This design was run with a modified .lib file in place of the original IHP SG13G2 PDK's. Gate delays, capacitances and power were changed (see the excerpt below), so these are not the results of the original IHP SG13G2. The PDK's .lef, .gds and wire RC files are unchanged.

### config.mk
export PLATFORM = ihp-sg13g2
export DESIGN_NAME = wakeup_arbiter
export DESIGN_NICKNAME = d
export VERILOG_FILES = /design/src/rtl/wakeup_arbiter.sv
export SDC_FILE = /design/constraint.sdc
export NUM_CORES = 1
export LEC_CHECK = 0
export BUFFER_PORTS_ARGS = -buffer_cell sg13g2_buf_2
export CAP_MARGIN = 20
export CORE_MARGIN = 20
export CORE_UTILIZATION = 30
export CTS_BUF_LIST = sg13g2_buf_4
export DETAILED_ROUTE_END_ITERATION = 6
export GPL_ROUTABILITY_DRIVEN = 1
export LIB_FILES = /design/modified/sg13g2_stdcell_typ_1p20V_25C.lib
export SETUP_SLACK_MARGIN = 0.1
export SKIP_LAST_GASP = 1
export SLEW_MARGIN = 40
export SYNTH_ARGS = -nofsm -noshare
export SYNTH_HDL_FRONTEND = slang
export SYNTH_SLANG_ARGS = --single-unit
### constraint.sdc
create_clock -name clk -period 2.94 [get_ports clk]
set_input_delay 0.588 -clock clk [delete_from_list [all_inputs] [get_ports clk]]
set_output_delay 0.588 -clock clk [all_outputs]
set_load 0.02 [all_outputs]
### src/rtl/wakeup_arbiter.sv
`default_nettype none
// ============================================================================
// wakeup_arbiter : per-FU result FIFOs, round-robin grant onto one registered
//                  wakeup/broadcast bus.
// Revision       : 1.0
// ============================================================================
module wakeup_arbiter #(
   parameter int  NUM_REQ    = 3,
   parameter int  FIFO_DEPTH = 2,
   parameter int  TAG_W      = 6,
   parameter int  DATA_W     = 32,
   localparam int SRC_W      = (NUM_REQ > 1) ? $clog2(NUM_REQ) : 1
) (
   input  logic                      clk,
   input  logic                      reset,
   input  logic                      flush,
   input  logic [NUM_REQ-1:0]        req_valid,
   input  logic [NUM_REQ*TAG_W-1:0]  req_tag,
   input  logic [NUM_REQ*DATA_W-1:0] req_value,
   output logic [NUM_REQ-1:0]        req_ready,
   output logic                      wakeup_active,
   output logic [TAG_W-1:0]          wakeup_tag,
   output logic [DATA_W-1:0]         wakeup_value,
   output logic [SRC_W-1:0]          wakeup_src,
   output logic                      idle
);

   localparam int               PTR_W  = (FIFO_DEPTH > 1) ? $clog2(FIFO_DEPTH) : 1;
   localparam int               CNT_W  = PTR_W + 1;
   localparam logic [CNT_W-1:0] C_FULL = CNT_W'(FIFO_DEPTH);

   logic [CNT_W-1:0]  count_q  [NUM_REQ];
   logic [CNT_W-1:0]  count_d  [NUM_REQ];
   logic [PTR_W-1:0]  rd_ptr_q [NUM_REQ];
   logic [PTR_W-1:0]  rd_ptr_d [NUM_REQ];
   logic [PTR_W-1:0]  wr_ptr_q [NUM_REQ];
   logic [PTR_W-1:0]  wr_ptr_d [NUM_REQ];
   logic [TAG_W-1:0]  tag_mem_q   [NUM_REQ][FIFO_DEPTH];
   logic [DATA_W-1:0] value_mem_q [NUM_REQ][FIFO_DEPTH];

   logic [SRC_W-1:0]  rr_ptr_q, rr_ptr_d;
   logic              wakeup_active_q, wakeup_active_d;
   logic [TAG_W-1:0]  wakeup_tag_q, wakeup_tag_d;
   logic [DATA_W-1:0] wakeup_value_q, wakeup_value_d;
   logic [SRC_W-1:0]  wakeup_src_q, wakeup_src_d;

   logic [NUM_REQ-1:0] push;
   logic [NUM_REQ-1:0] pop;
   logic               grant_found;
   logic [SRC_W-1:0]   grant_idx;
   int                 scan_idx;
   logic               any_pending;

   // Round-robin scan starting at rr_ptr over the registered FIFO occupancy.
   always_comb begin
      grant_found = 1'b0;
      grant_idx   = '0;
      scan_idx    = 0;
      for (int k = 0; k < NUM_REQ; k++) begin
         scan_idx = (int'(rr_ptr_q) + k) % NUM_REQ;
         if (!grant_found && (count_q[scan_idx] != '0)) begin
            grant_found = 1'b1;
            grant_idx   = SRC_W'(scan_idx);
         end
      end
   end

   always_comb begin
      any_pending = 1'b0;
      for (int i = 0; i < NUM_REQ; i++) begin
         req_ready[i] = (count_q[i] != C_FULL);
         // Tag 0 is the hardwired register: handshake completes, nothing is stored.
         push[i] = req_valid[i] && (count_q[i] != C_FULL) &&
                   (req_tag[i*TAG_W +: TAG_W] != '0) && !flush;
         pop[i]  = grant_found && (grant_idx == SRC_W'(i)) && !flush;
         if (count_q[i] != '0) begin
            any_pending = 1'b1;
         end
      end
      idle = !any_pending && !wakeup_active_q;
   end

   always_comb begin
      for (int i = 0; i < NUM_REQ; i++) begin
         count_d[i]  = count_q[i] + CNT_W'(push[i]) - CNT_W'(pop[i]);
         rd_ptr_d[i] = rd_ptr_q[i] + PTR_W'(pop[i]);
         wr_ptr_d[i] = wr_ptr_q[i] + PTR_W'(push[i]);
         if (flush) begin
            count_d[i]  = '0;
            rd_ptr_d[i] = rd_ptr_q[i];
            wr_ptr_d[i] = rd_ptr_q[i];
         end
      end

      rr_ptr_d        = rr_ptr_q;
      wakeup_active_d = grant_found && !flush;
      wakeup_tag_d    = wakeup_tag_q;
      wakeup_value_d  = wakeup_value_q;
      wakeup_src_d    = wakeup_src_q;
      if (wakeup_active_d) begin
         wakeup_tag_d   = tag_mem_q[grant_idx][rd_ptr_q[grant_idx]];
         wakeup_value_d = value_mem_q[grant_idx][rd_ptr_q[grant_idx]];
         wakeup_src_d   = grant_idx;
         rr_ptr_d       = (grant_idx == SRC_W'(NUM_REQ - 1)) ? '0 : grant_idx + 1'b1;
      end
   end

   always_ff @(posedge clk or negedge reset) begin
      if (!reset) begin
         for (int i = 0; i < NUM_REQ; i++) begin
            count_q[i]  <= '0;
            rd_ptr_q[i] <= '0;
            wr_ptr_q[i] <= '0;
         end
         rr_ptr_q        <= '0;
         wakeup_active_q <= 1'b0;
         wakeup_tag_q    <= '0;
         wakeup_value_q  <= '0;
         wakeup_src_q    <= '0;
      end else begin
         count_q         <= count_d;
         rd_ptr_q        <= rd_ptr_d;
         wr_ptr_q        <= wr_ptr_d;
         rr_ptr_q        <= rr_ptr_d;
         wakeup_active_q <= wakeup_active_d;
         wakeup_tag_q    <= wakeup_tag_d;
         wakeup_value_q  <= wakeup_value_d;
         wakeup_src_q    <= wakeup_src_d;
      end
   end

   // Payload storage needs no reset; occupancy is tracked by count/pointers.
   always_ff @(posedge clk) begin
      for (int i = 0; i < NUM_REQ; i++) begin
         if (push[i]) begin
            tag_mem_q[i][wr_ptr_q[i]]   <= req_tag[i*TAG_W +: TAG_W];
            value_mem_q[i][wr_ptr_q[i]] <= req_value[i*DATA_W +: DATA_W];
         end
      end
   end

   assign wakeup_active = wakeup_active_q;
   assign wakeup_tag    = wakeup_tag_q;
   assign wakeup_value  = wakeup_value_q;
   assign wakeup_src    = wakeup_src_q;

   always @(posedge clk) begin
      if (reset) begin
         for (int i = 0; i < NUM_REQ; i++) begin
            assert (!(push[i] && (count_q[i] == C_FULL)))
               else $fatal(1, "push into full FIFO %0d", i);
            for (int a = 0; a < int'(count_q[i]); a++) begin
               for (int j = 0; j < NUM_REQ; j++) begin
                  for (int b = 0; b < int'(count_q[j]); b++) begin
                     if ((i != j) || (a != b)) begin
                        assert (tag_mem_q[i][(int'(rd_ptr_q[i]) + a) % FIFO_DEPTH] !=
                                tag_mem_q[j][(int'(rd_ptr_q[j]) + b) % FIFO_DEPTH])
                           else $fatal(1, "tag pending twice (FIFO %0d and %0d)", i, j);
                     end
                  end
               end
            end
         end
      end
   end

endmodule
`default_nettype wire
### ihp-sg13g2_excerpts/config.mk
# From ihp-sg13g2/config.mk (excerpt)
# The design's config.mk overrides what is set with ?=.
export DONT_USE_CELLS += \
sg13g2_lgcp_1 \
sg13g2_sighold \
sg13g2_slgcp_1 \
sg13g2_dfrbp_2
export MIN_ROUTING_LAYER    ?= Metal2
export MAX_ROUTING_LAYER    ?= Metal5
### ihp-sg13g2_excerpts/tech.lef
# From ihp-sg13g2/lef/sg13g2_tech.lef (excerpt)
LAYER Metal1
  TYPE ROUTING ;
  DIRECTION HORIZONTAL ;
  PITCH 0.42 ;
  WIDTH 0.16 ;
END Metal1
LAYER Metal2
  TYPE ROUTING ;
  DIRECTION VERTICAL ;
  PITCH 0.48 ;
  WIDTH 0.20 ;
END Metal2
LAYER Metal3
  TYPE ROUTING ;
  DIRECTION HORIZONTAL ;
  PITCH 0.42 ;
  WIDTH 0.20 ;
END Metal3
LAYER Metal4
  TYPE ROUTING ;
  DIRECTION VERTICAL ;
  PITCH 0.48 ;
  WIDTH 0.20 ;
END Metal4
LAYER Metal5
  TYPE ROUTING ;
  DIRECTION HORIZONTAL ;
  PITCH 0.42 ;
  WIDTH 0.20 ;
END Metal5
# From ihp-sg13g2/lef/sg13g2_stdcell.lef (excerpt)
SITE CoreSite
  CLASS CORE ;
  SIZE 0.48 BY 3.78 ;
END CoreSite
### ihp-sg13g2_excerpts/setRC.tcl
# From ihp-sg13g2/setRC.tcl (excerpt)
# kohm/um and pF/um, for estimates until the routed wires are extracted.
set_layer_rc -layer Metal2 -resistance 2.53519E-03 -capacitance 1.69121E-04
set_layer_rc -layer Metal3 -resistance 1.54329E-03 -capacitance 1.82832E-04
set_layer_rc -layer Metal4 -resistance 6.31424E-04 -capacitance 1.66454E-04
set_layer_rc -layer Metal5 -resistance 6.84051E-04 -capacitance 8.57431E-05
set_wire_rc -signal -resistance 2.07259E-03 -capacitance 1.73072E-04
set_wire_rc -clock -resistance 2.48603E-03 -capacitance 1.44812E-04
### ihp-sg13g2_excerpts/modified/cells.lib
/* modified .lib: these are not the original PDK's values */
/* An excerpt, not the whole library; the values are the modified ones that the flow read. Cells:
   for some kinds of gate, the type with the most instances after synthesis. Some cells of the worst
   setup path after layout are included. Some of that path's arcs have their delay table, with only
   the index points near the path's slews and loads. Of an arc's conditions, only those that set its
   delay on the path are kept. The other tables are samples, cut to their first index points. Other
   cells, attributes and tables are omitted. */
/* /design/modified/sg13g2_stdcell_typ_1p20V_25C.lib (modified) */
library (sg13g2_stdcell_typ_1p20V_25C) {
  delay_model : table_lookup;
  capacitive_load_unit (1,pf);
  leakage_power_unit : "1pW";
  time_unit : "1ns";
  voltage_unit : "1V";
  nom_voltage : 1.2;
  power_lut_template (POWER_7x7ds1) {
    variable_1 : input_transition_time;
    variable_2 : total_output_net_capacitance;
  }
  lu_table_template (TIMING_DELAY_7x7ds1) {
    variable_1 : input_net_transition;
    variable_2 : total_output_net_capacitance;
  }
  power_lut_template (passive_POWER_7x1ds1) {
    variable_1 : input_transition_time;
  }
  cell (sg13g2_a221oi_1) {
    area : 14.5152;
    cell_leakage_power : 116.813;
    pin (Y) {
      direction : "output";
      function : "!((A1*A2)+(B1*B2)+C1)";
      timing () {
        related_pin : "A2";
        timing_sense : negative_unate;
        timing_type : combinational;
        when : "(A1 * B1 * !B2 * !C1)";
        cell_rise (TIMING_DELAY_7x7ds1) {
          index_1 ("0.0966, 0.174, 0.3294");
          index_2 ("0.0234, 0.039, 0.0648");
          values ( \
            "0.374289, 0.521347, 0.764426", \
            "0.399348, 0.546639, 0.789736", \
            "0.444627, 0.593643, 0.836959" \
          );
        }
      }
    }
    pin (A1) {
      direction : "input";
      capacitance : 0.0034412;
    }
    pin (A2) {
      direction : "input";
      capacitance : 0.00348287;
    }
    pin (B1) {
      direction : "input";
      capacitance : 0.00339245;
    }
    pin (B2) {
      direction : "input";
      capacitance : 0.00350388;
    }
    pin (C1) {
      direction : "input";
      capacitance : 0.00331284;
    }
  }
  cell (sg13g2_and2_1) {
    area : 9.072;
    cell_leakage_power : 103.208;
    pin (X) {
      direction : "output";
      function : "(A*B)";
      timing () {
        related_pin : "A";
        timing_sense : positive_unate;
        timing_type : combinational;
        cell_rise (TIMING_DELAY_7x7ds1) {
          index_1 ("0.0186, 0.0966, 0.174");
          index_2 ("0.001, 0.0234, 0.039");
          values ( \
            "0.0841978, 0.171554, 0.227057", \
            "0.125079, 0.213671, 0.269077", \
            "0.151906, 0.241548, 0.297241" \
          );
        }
      }
    }
    pin (A) {
      direction : "input";
      capacitance : 0.00294937;
    }
    pin (B) {
      direction : "input";
      capacitance : 0.0029419;
    }
  }
  cell (sg13g2_buf_2) {
    area : 9.072;
    cell_leakage_power : 185.176;
    pin (X) {
      direction : "output";
      function : "A";
    }
    pin (A) {
      direction : "input";
      capacitance : 0.00395508;
    }
  }
  cell (sg13g2_buf_8) {
    area : 23.5872;
    pin (X) {
      direction : "output";
      function : "A";
      timing () {
        related_pin : "A";
        timing_sense : positive_unate;
        timing_type : combinational;
        cell_rise (TIMING_DELAY_7x7ds1) {
          index_1 ("0.0966, 0.174");
          index_2 ("0.001, 0.1872");
          values ( \
            "0.123656, 0.221357", \
            "0.156124, 0.256418" \
          );
        }
      }
    }
    pin (A) {
      direction : "input";
      capacitance : 0.0129343;
    }
  }
  cell (sg13g2_dfrbpq_1) {
    area : 48.9888;
    cell_leakage_power : 597.304;
    pin (Q) {
      direction : "output";
      function : "IQ";
      timing () {
        related_pin : "CLK";
        timing_sense : non_unate;
        timing_type : rising_edge;
        cell_rise (TIMING_DELAY_7x7ds1) {
          index_1 ("0.0186, 0.0966");
          index_2 ("0.039, 0.0648");
          values ( \
            "0.312549, 0.397356", \
            "0.357698, 0.442082" \
          );
        }
      }
    }
    pin (CLK) {
      direction : "input";
      capacitance : 0.00373907;
      internal_power () {
        rise_power (passive_POWER_7x1ds1) {
          index_1 ("0.0186, 0.0966");
          values ( \
            "0.00950025, 0.00916803" \
          );
        }
      }
    }
    pin (D) {
      direction : "input";
      capacitance : 0.00191649;
    }
    pin (RESET_B) {
      direction : "input";
      capacitance : 0.00686699;
    }
    ff (IQ,IQN) {
      clear : "RESET_B'";
      clocked_on : "CLK";
      next_state : "D";
    }
  }
  cell (sg13g2_inv_1) {
    area : 5.4432;
    cell_leakage_power : 85.6844;
    pin (Y) {
      direction : "output";
      function : "!(A)";
      timing () {
        related_pin : "A";
        timing_sense : negative_unate;
        timing_type : combinational;
        cell_fall (TIMING_DELAY_7x7ds1) {
          index_1 ("0.174, 0.3294, 0.6408");
          index_2 ("0.001, 0.0234, 0.039");
          values ( \
            "0.0947648, 0.285563, 0.368803", \
            "0.12026, 0.381339, 0.488721", \
            "0.155225, 0.522813, 0.66831" \
          );
        }
      }
    }
    pin (A) {
      direction : "input";
      capacitance : 0.00298215;
    }
  }
  cell (sg13g2_mux2_1) {
    area : 18.144;
    cell_leakage_power : 275.9;
    pin (X) {
      direction : "output";
      function : "(!S*A0)+(S*A1)";
      internal_power () {
        related_pin : "S";
        rise_power (POWER_7x7ds1) {
          index_1 ("0.0186, 0.0966");
          index_2 ("0.001, 0.0234");
          values ( \
            "0.011346, 0.0118217", \
            "0.0112318, 0.0116834" \
          );
        }
      }
    }
    pin (A0) {
      direction : "input";
      capacitance : 0.00364252;
    }
    pin (A1) {
      direction : "input";
      capacitance : 0.00377884;
    }
    pin (S) {
      direction : "input";
      capacitance : 0.00661591;
    }
  }
  cell (sg13g2_mux4_1) {
    area : 38.1024;
    pin (X) {
      direction : "output";
      function : "(A0*(!S0*!S1))+(A1*(S0*!S1))+(A2*(!S0*S1))+(A3*(S0*S1))";
      timing () {
        related_pin : "S0";
        timing_sense : negative_unate;
        timing_type : combinational;
        when : "(A2 * !A3 * S1)";
        cell_fall (TIMING_DELAY_7x7ds1) {
          index_1 ("0.174, 0.3294, 0.6408");
          index_2 ("0.001, 0.0234, 0.039");
          values ( \
            "0.431077, 0.565064, 0.631291", \
            "0.492768, 0.626438, 0.692396", \
            "0.584933, 0.719047, 0.784787" \
          );
        }
      }
    }
    pin (A0) {
      direction : "input";
      capacitance : 0.00364494;
    }
    pin (A1) {
      direction : "input";
      capacitance : 0.00361526;
    }
    pin (A2) {
      direction : "input";
      capacitance : 0.00364318;
    }
    pin (A3) {
      direction : "input";
      capacitance : 0.00372408;
    }
    pin (S0) {
      direction : "input";
      capacitance : 0.0108059;
    }
    pin (S1) {
      direction : "input";
      capacitance : 0.00657365;
    }
  }
  cell (sg13g2_nand2_1) {
    area : 7.2576;
    cell_leakage_power : 81.2456;
    pin (Y) {
      direction : "output";
      function : "!(A*B)";
      timing () {
        related_pin : "A";
        timing_sense : negative_unate;
        timing_type : combinational;
        cell_rise (TIMING_DELAY_7x7ds1) {
          index_1 ("0.0186, 0.0966, 0.174");
          index_2 ("0.001, 0.0234, 0.039");
          values ( \
            "0.0245354, 0.0938091, 0.140504", \
            "0.047202, 0.139874, 0.188234", \
            "0.0585136, 0.176373, 0.230509" \
          );
        }
      }
    }
    pin (A) {
      direction : "input";
      capacitance : 0.00415574;
    }
    pin (B) {
      direction : "input";
      capacitance : 0.00428849;
    }
  }
  cell (sg13g2_nor2_1) {
    area : 7.2576;
    cell_leakage_power : 92.0451;
    pin (Y) {
      direction : "output";
      function : "!(A+B)";
      timing () {
        related_pin : "A";
        timing_sense : negative_unate;
        timing_type : combinational;
        cell_rise (TIMING_DELAY_7x7ds1) {
          index_1 ("0.0186, 0.0966, 0.174");
          index_2 ("0.001, 0.0234");
          values ( \
            "0.0629219, 0.259375", \
            "0.0984159, 0.30606", \
            "0.117702, 0.346794" \
          );
        }
      }
    }
    pin (A) {
      direction : "input";
      capacitance : 0.00395288;
    }
    pin (B) {
      direction : "input";
      capacitance : 0.00379478;
    }
  }
  cell (sg13g2_o21ai_1) {
    area : 9.072;
    cell_leakage_power : 82.316;
    pin (Y) {
      direction : "output";
      function : "!((A1+A2)*B1)";
      timing () {
        related_pin : "A2";
        timing_sense : negative_unate;
        timing_type : combinational;
        cell_rise (TIMING_DELAY_7x7ds1) {
          index_1 ("0.0966, 0.174");
          index_2 ("0.001, 0.0234, 0.039");
          values ( \
            "0.124814, 0.357829, 0.510797", \
            "0.15413, 0.407249, 0.560839" \
          );
        }
      }
      internal_power () {
        related_pin : "B1";
        rise_power (POWER_7x7ds1) {
          index_1 ("0.0186, 0.0966, 0.174");
          index_2 ("0.001, 0.0234, 0.039");
          values ( \
            "0.00165709, 0.00215961, 0.00215215", \
            "0.00150703, 0.00192866, 0.00196679", \
            "0.00165211, 0.00178712, 0.00192054" \
          );
        }
      }
    }
    pin (A1) {
      direction : "input";
      capacitance : 0.00441673;
    }
    pin (A2) {
      direction : "input";
      capacitance : 0.00437619;
    }
    pin (B1) {
      direction : "input";
      capacitance : 0.00420462;
    }
  }
  cell (sg13g2_or2_1) {
    area : 9.072;
    cell_leakage_power : 113.746;
    pin (X) {
      direction : "output";
      function : "(A+B)";
      timing () {
        related_pin : "B";
        timing_sense : positive_unate;
        timing_type : combinational;
        cell_rise (TIMING_DELAY_7x7ds1) {
          index_1 ("0.3294, 0.6408, 1.263");
          index_2 ("0.0234, 0.039");
          values ( \
            "0.205976, 0.248641", \
            "0.253706, 0.296025", \
            "0.317693, 0.360037" \
          );
        }
      }
    }
    pin (A) {
      direction : "input";
      capacitance : 0.00320937;
    }
    pin (B) {
      direction : "input";
      capacitance : 0.00298626;
    }
  }
  cell (sg13g2_tiehi) {
    area : 7.2576;
    cell_leakage_power : 55.1628;
    pin (L_HI) {
      direction : "output";
      function : "1";
    }
  }
  cell (sg13g2_xnor2_1) {
    area : 14.5152;
    cell_leakage_power : 216.191;
    pin (Y) {
      direction : "output";
      function : "!(A^B)";
      timing () {
        related_pin : "A";
        timing_sense : non_unate;
        timing_type : combinational;
        cell_rise (TIMING_DELAY_7x7ds1) {
          index_1 ("0.0186, 0.0966, 0.174");
          index_2 ("0.001, 0.0234, 0.039");
          values ( \
            "0.0625555, 0.214377, 0.317799", \
            "0.0942285, 0.25137, 0.355211", \
            "0.113904, 0.283322, 0.388059" \
          );
        }
      }
    }
    pin (A) {
      direction : "input";
      capacitance : 0.00567801;
    }
    pin (B) {
      direction : "input";
      capacitance : 0.00513919;
    }
  }
}
The following results are with the modified .lib, not the original.
# == Cells and area after synthesis, for the excerpt's cell types ==
# synth_cells_by_type
cell,n,area_um2
dfrbpq_1,282,13814.8
mux2_1,231,4191.3
o21ai_1,89,807.4
nor2_1,86,624.2
inv_1,84,457.2
a221oi_1,46,667.7
and2_1,38,344.7
mux4_1,34,1295.5
buf_2,29,263.1
buf_8,18,424.6
nand2_1,14,101.6
xnor2_1,9,130.6
or2_1,5,45.4
tiehi,1,7.3
types not in the excerpt (23),146,1728.9
total,1112,24904.2

# == Slew, load and delay along the final worst setup path ==
# Extracted parasitics: loads include the wires, and delays are computed at the effective capacitance, not at the whole load.
# layout_launch
path_kind,reg-to-reg
launch_clock_arrival_ns,0.6288
# layout_path_arcs
cell,pins,edges,wire_delay_in_ns,input_transition_ns,fanout,load_cap_pF,arc_delay_ns
dfrbpq_1,CLK -> Q,rise -> rise,0.0000,0.0831,8,0.0416,0.3582
inv_1,A -> Y,rise -> fall,0.0004,0.2045,2,0.0090,0.1730
a221oi_1,A2 -> Y,fall -> rise,0.0001,0.1236,5,0.0280,0.4265
or2_1,B -> X,rise -> rise,0.0003,0.4301,3,0.0258,0.2277
buf_8,A -> X,rise -> rise,0.0003,0.1122,8,0.0662,0.1639
buf_1,A -> X,rise -> rise,0.0021,0.0630,5,0.0707,0.3513
mux4_1,S0 -> X,rise -> fall,0.0008,0.3841,1,0.0116,0.5722
o21ai_1,A2 -> Y,fall -> rise,0.0002,0.1163,1,0.0049,0.1735
# layout_path_end
t_arrival_ns,3.0793
required_ns,3.3800
setup_slack_ns,0.3007

The following results are with the modified .lib, not the original.
==> impl_metrics.toml <==
[cells_and_area]
finish.net_count = 1729
layout.cells.non_filler = 1626
drive_gt1_frac = 0.166
syn_to_final_growth_pct = 16.7
fillCellCount = 5117
antenna_cells = 0
fin_util = 0.357

[setup_path]
crit_cells = 7
crit_chain = "inv_1 > a221oi_1 > or2_1 > buf_8 > buf_1 > mux4_1 > o21ai_1"
max_stage_delay_ns = 0.57
crit_path_top_delay_cell = "mux4_1"
criticalPathCategory = "reg2reg"
crit_path_end = "wakeup_value[2]$_DFFE_PN0P_"
crit_family = "buffers and inverters"
timing.rr.start = "count_q[0]$_DFF_PN0_"
arrival_ns = 3.08
ff2ff_path_depth = 7
timing.rr.end = "wakeup_value[2]$_DFFE_PN0P_"
critPathLaunch = "count_q[0]$_DFF_PN0_"
cp_num_buf_inv = 3
end_kind = "register"
r2r_slack_ns = 0.30
crit_fanout = 8
startpoint_type = "register"
cp.required_ns = 3.38

[floorplanning]
core_area_mm2 = 0.0815
die_area_mm2 = 0.108
pin_count = 165
num_tap_cells = 0
std_cell_rows = 75
die_x_um = 328
start_util = 0.306
die_h_um = 328

[synthesis]
yosys_register_bits = 282
ys_seq_area_frac = 0.555
synth_most_common_cell = "dfrbpq_1"
synth.largest_area_cell = "dfrbpq_1"
synthTopCellsByCount = "dfrbpq_1 (282), mux2_1 (231), o21ai_1 (89), nor2_1 (86), inv_1 (84)"
ys_types = 37
synth_area_leaders = "dfrbpq_1 (55%), mux2_1 (17%), mux4_1 (5.2%)"
syn-instance-count = 1112
avgSynthCellArea_um2 = 22.4
syn-cell-area_mm2 = 0.0249
ys_warn_count = 3
synth_top_area_share = 0.555
ys.flop_type = "dfrbpq_1"

[timing]
min_period_over_period = 0.898
fmax_mhz = 379
rsz0062_at_grt = "no"
fin_crit_ns = 2.64
max_slew_margin = 0.736
postLayoutSetupSlackWorst_ns = 0.301
final_max_slew_viol_count = 0
tightestPinTransition_ns = 0.662
setup_tns_ns = 0
finalHoldViolCount = 0
finalSetupViolations = 0
fin_worst_skew_ns = 0.0321
drv_fanout = 0

[routing]
postRouteAntennaNets = 0
drtIter0Drc = 450
drc_errors = 0
vias = 9470
detail_route.wirelength_um = 53400
wl_per_cell_um = 32.8
drtPass1Iterations = 4
vias_per_cell = 5.82

[hold_path]
hold_depth = 2
holdCritPathClass = "in2reg"

[global_route]
antenna_found_initial = 0
grt_max_degree = 9
grt-ovfl-total = 0
grt_pass1_vias = 10200
grt_pass1_wl_um = 78300
grtUsageTotal = 0.0645

[clock_network]
clk_pin_slew_ns = 0.08
cts_setup_buffers = 0
clockRootBuffer = "buf_4"
htreeDepth = 3
cts_sinks = 282
clk-insertion-delay-late_ns = 0.63
numCtsBuffers = 48
ctsLongestPathBuffers = 3
cts_tree = "done"

[placed_design]
io_buffers = 164
place_congestion = 0.484
dpl.hpwl_um = 45000
dpl.cell_count = 1559
dp_slack_ns = 0.337

[power_and_ir_drop]
power_density_mw_per_mm2 = 513
vdd_ir_drop_max_mv = 10.0
power_leakage_nw = 3310
power.total_mw = 14.9

[run]
maxCapViolations = 0

[run_status]
outcome = "finished, final reports clean"
## per-layer routing
layer,wire length (um),track usage
Metal5,0,0
Metal4,1120,0.000238
Metal3,24300,0.105
Metal2,28000,0.159
## flip-flops by register name, indices dropped and copies added, names as in the netlist
register,cells
count_q,6
wr_ptr_q,3
value_mem_q,192
wakeup_src,2
rr_ptr_q,1
wakeup_tag,6
rd_ptr_q,3
wakeup_value,32
wakeup_active,1
tag_mem_q,36
## cell usage in the layout (no fill, tap or decap), types with 2 or more instances in the layout
cell type	Yosys	final
a22oi_1	6	6
buf_8	18	13
mux2_1	231	231
nand2b_1	11	11
and2_1	38	38
nand3_1	7	7
buf_4	23	58
nand2_1	14	14
buf_2	29	184
a21oi_1	17	17
o21ai_1	89	89
inv_2	1	5
inv_1	84	95
and4_1	35	35
and3_1	2	2
a221oi_1	46	46
inv_4	0	2
or2_1	5	5
xnor2_1	9	9
a21o_1	8	8
nor2_1	86	86
dfrbpq_1	282	282
buf_1	18	103
nor4_1	5	4
nor3_1	2	2
tiehi	1	228
mux4_1	34	34
## worst reg2reg max path: cells and delay by family, from the launching register on
family	cells	stage delay (ns)
buffers and inverters	3	0.68
flip-flops	1	0.36
multiplexers	1	0.57
AO/OA/AOI/OAI	2	0.60
AND/OR/NAND/NOR	1	0.23
## through the flow
stage	area [um2]	hold WS (ns)
6_report	29100	0.268
5_1_grt	29100	0.196
4_1_cts	29000	0.241
3_5_place_dp	28200	0.357
3_3_place_gp	28200	0.357
2_1_floorplan	26600	0.327
## where the power goes
group / switching, mW / internal [mW] / total [mW]
clock: 1.07 / 0.543 / 1.62
combinational: 2.90 / 2.89 / 5.79
sequential: 0.898 / 6.60 / 7.49
total: 4.87 / 10.0 / 14.9
## how the worst min path moves through the flow
| stage | slack (ns) | startpoint | to |
|---|---|---|---|
| final | 0.27 | req_value[25] | value_mem_q[0][25]$_DFFE_PP_ |
| after global routing | 0.20 | req_value[21] | value_mem_q[0][21]$_DFFE_PP_ |
| after CTS | 0.24 | req_value[21] | value_mem_q[0][21]$_DFFE_PP_ |
| after detailed placement | 0.36 | rd_ptr_q[1]$_DFFE_PN0N_ | rd_ptr_q[1]$_DFFE_PN0N_ |
| after global placement | 0.36 | rd_ptr_q[1]$_DFFE_PN0N_ | rd_ptr_q[1]$_DFFE_PN0N_ |
| after floorplan | 0.33 | rd_ptr_q[1]$_DFFE_PN0N_ | rd_ptr_q[1]$_DFFE_PN0N_ |
## what timing repair did
| item | in CTS | in global routing |
|---|---|---|
| hold buffers | 0 | 0 |
| gates resized for setup | 0 | 1 |
| setup endpoints to repair | 0 | 1 |
## area by class of cell
type                    count  area (um2)  share of cell area
flip-flops and latches    282       13800               0.475
multi-input cells         655        9430               0.325
repair buffers            309        2850              0.0982
tie cells                 228        1650              0.0569
clock buffers              49         711              0.0245
inverters                  85         464              0.0160
clock inverters            18         129             0.00443
## logic make-up after synthesis
family / share of synthesized area
and+or+nand+nor: 0.0794
muxes: 0.220
DFF: 0.555
buffers and inverters: 0.0667
xor gates and xnor gates: 0.00583
other: 0.000291
AOI/OAI and AO/OA: 0.0727
Power figures use the tool's default switching activity.
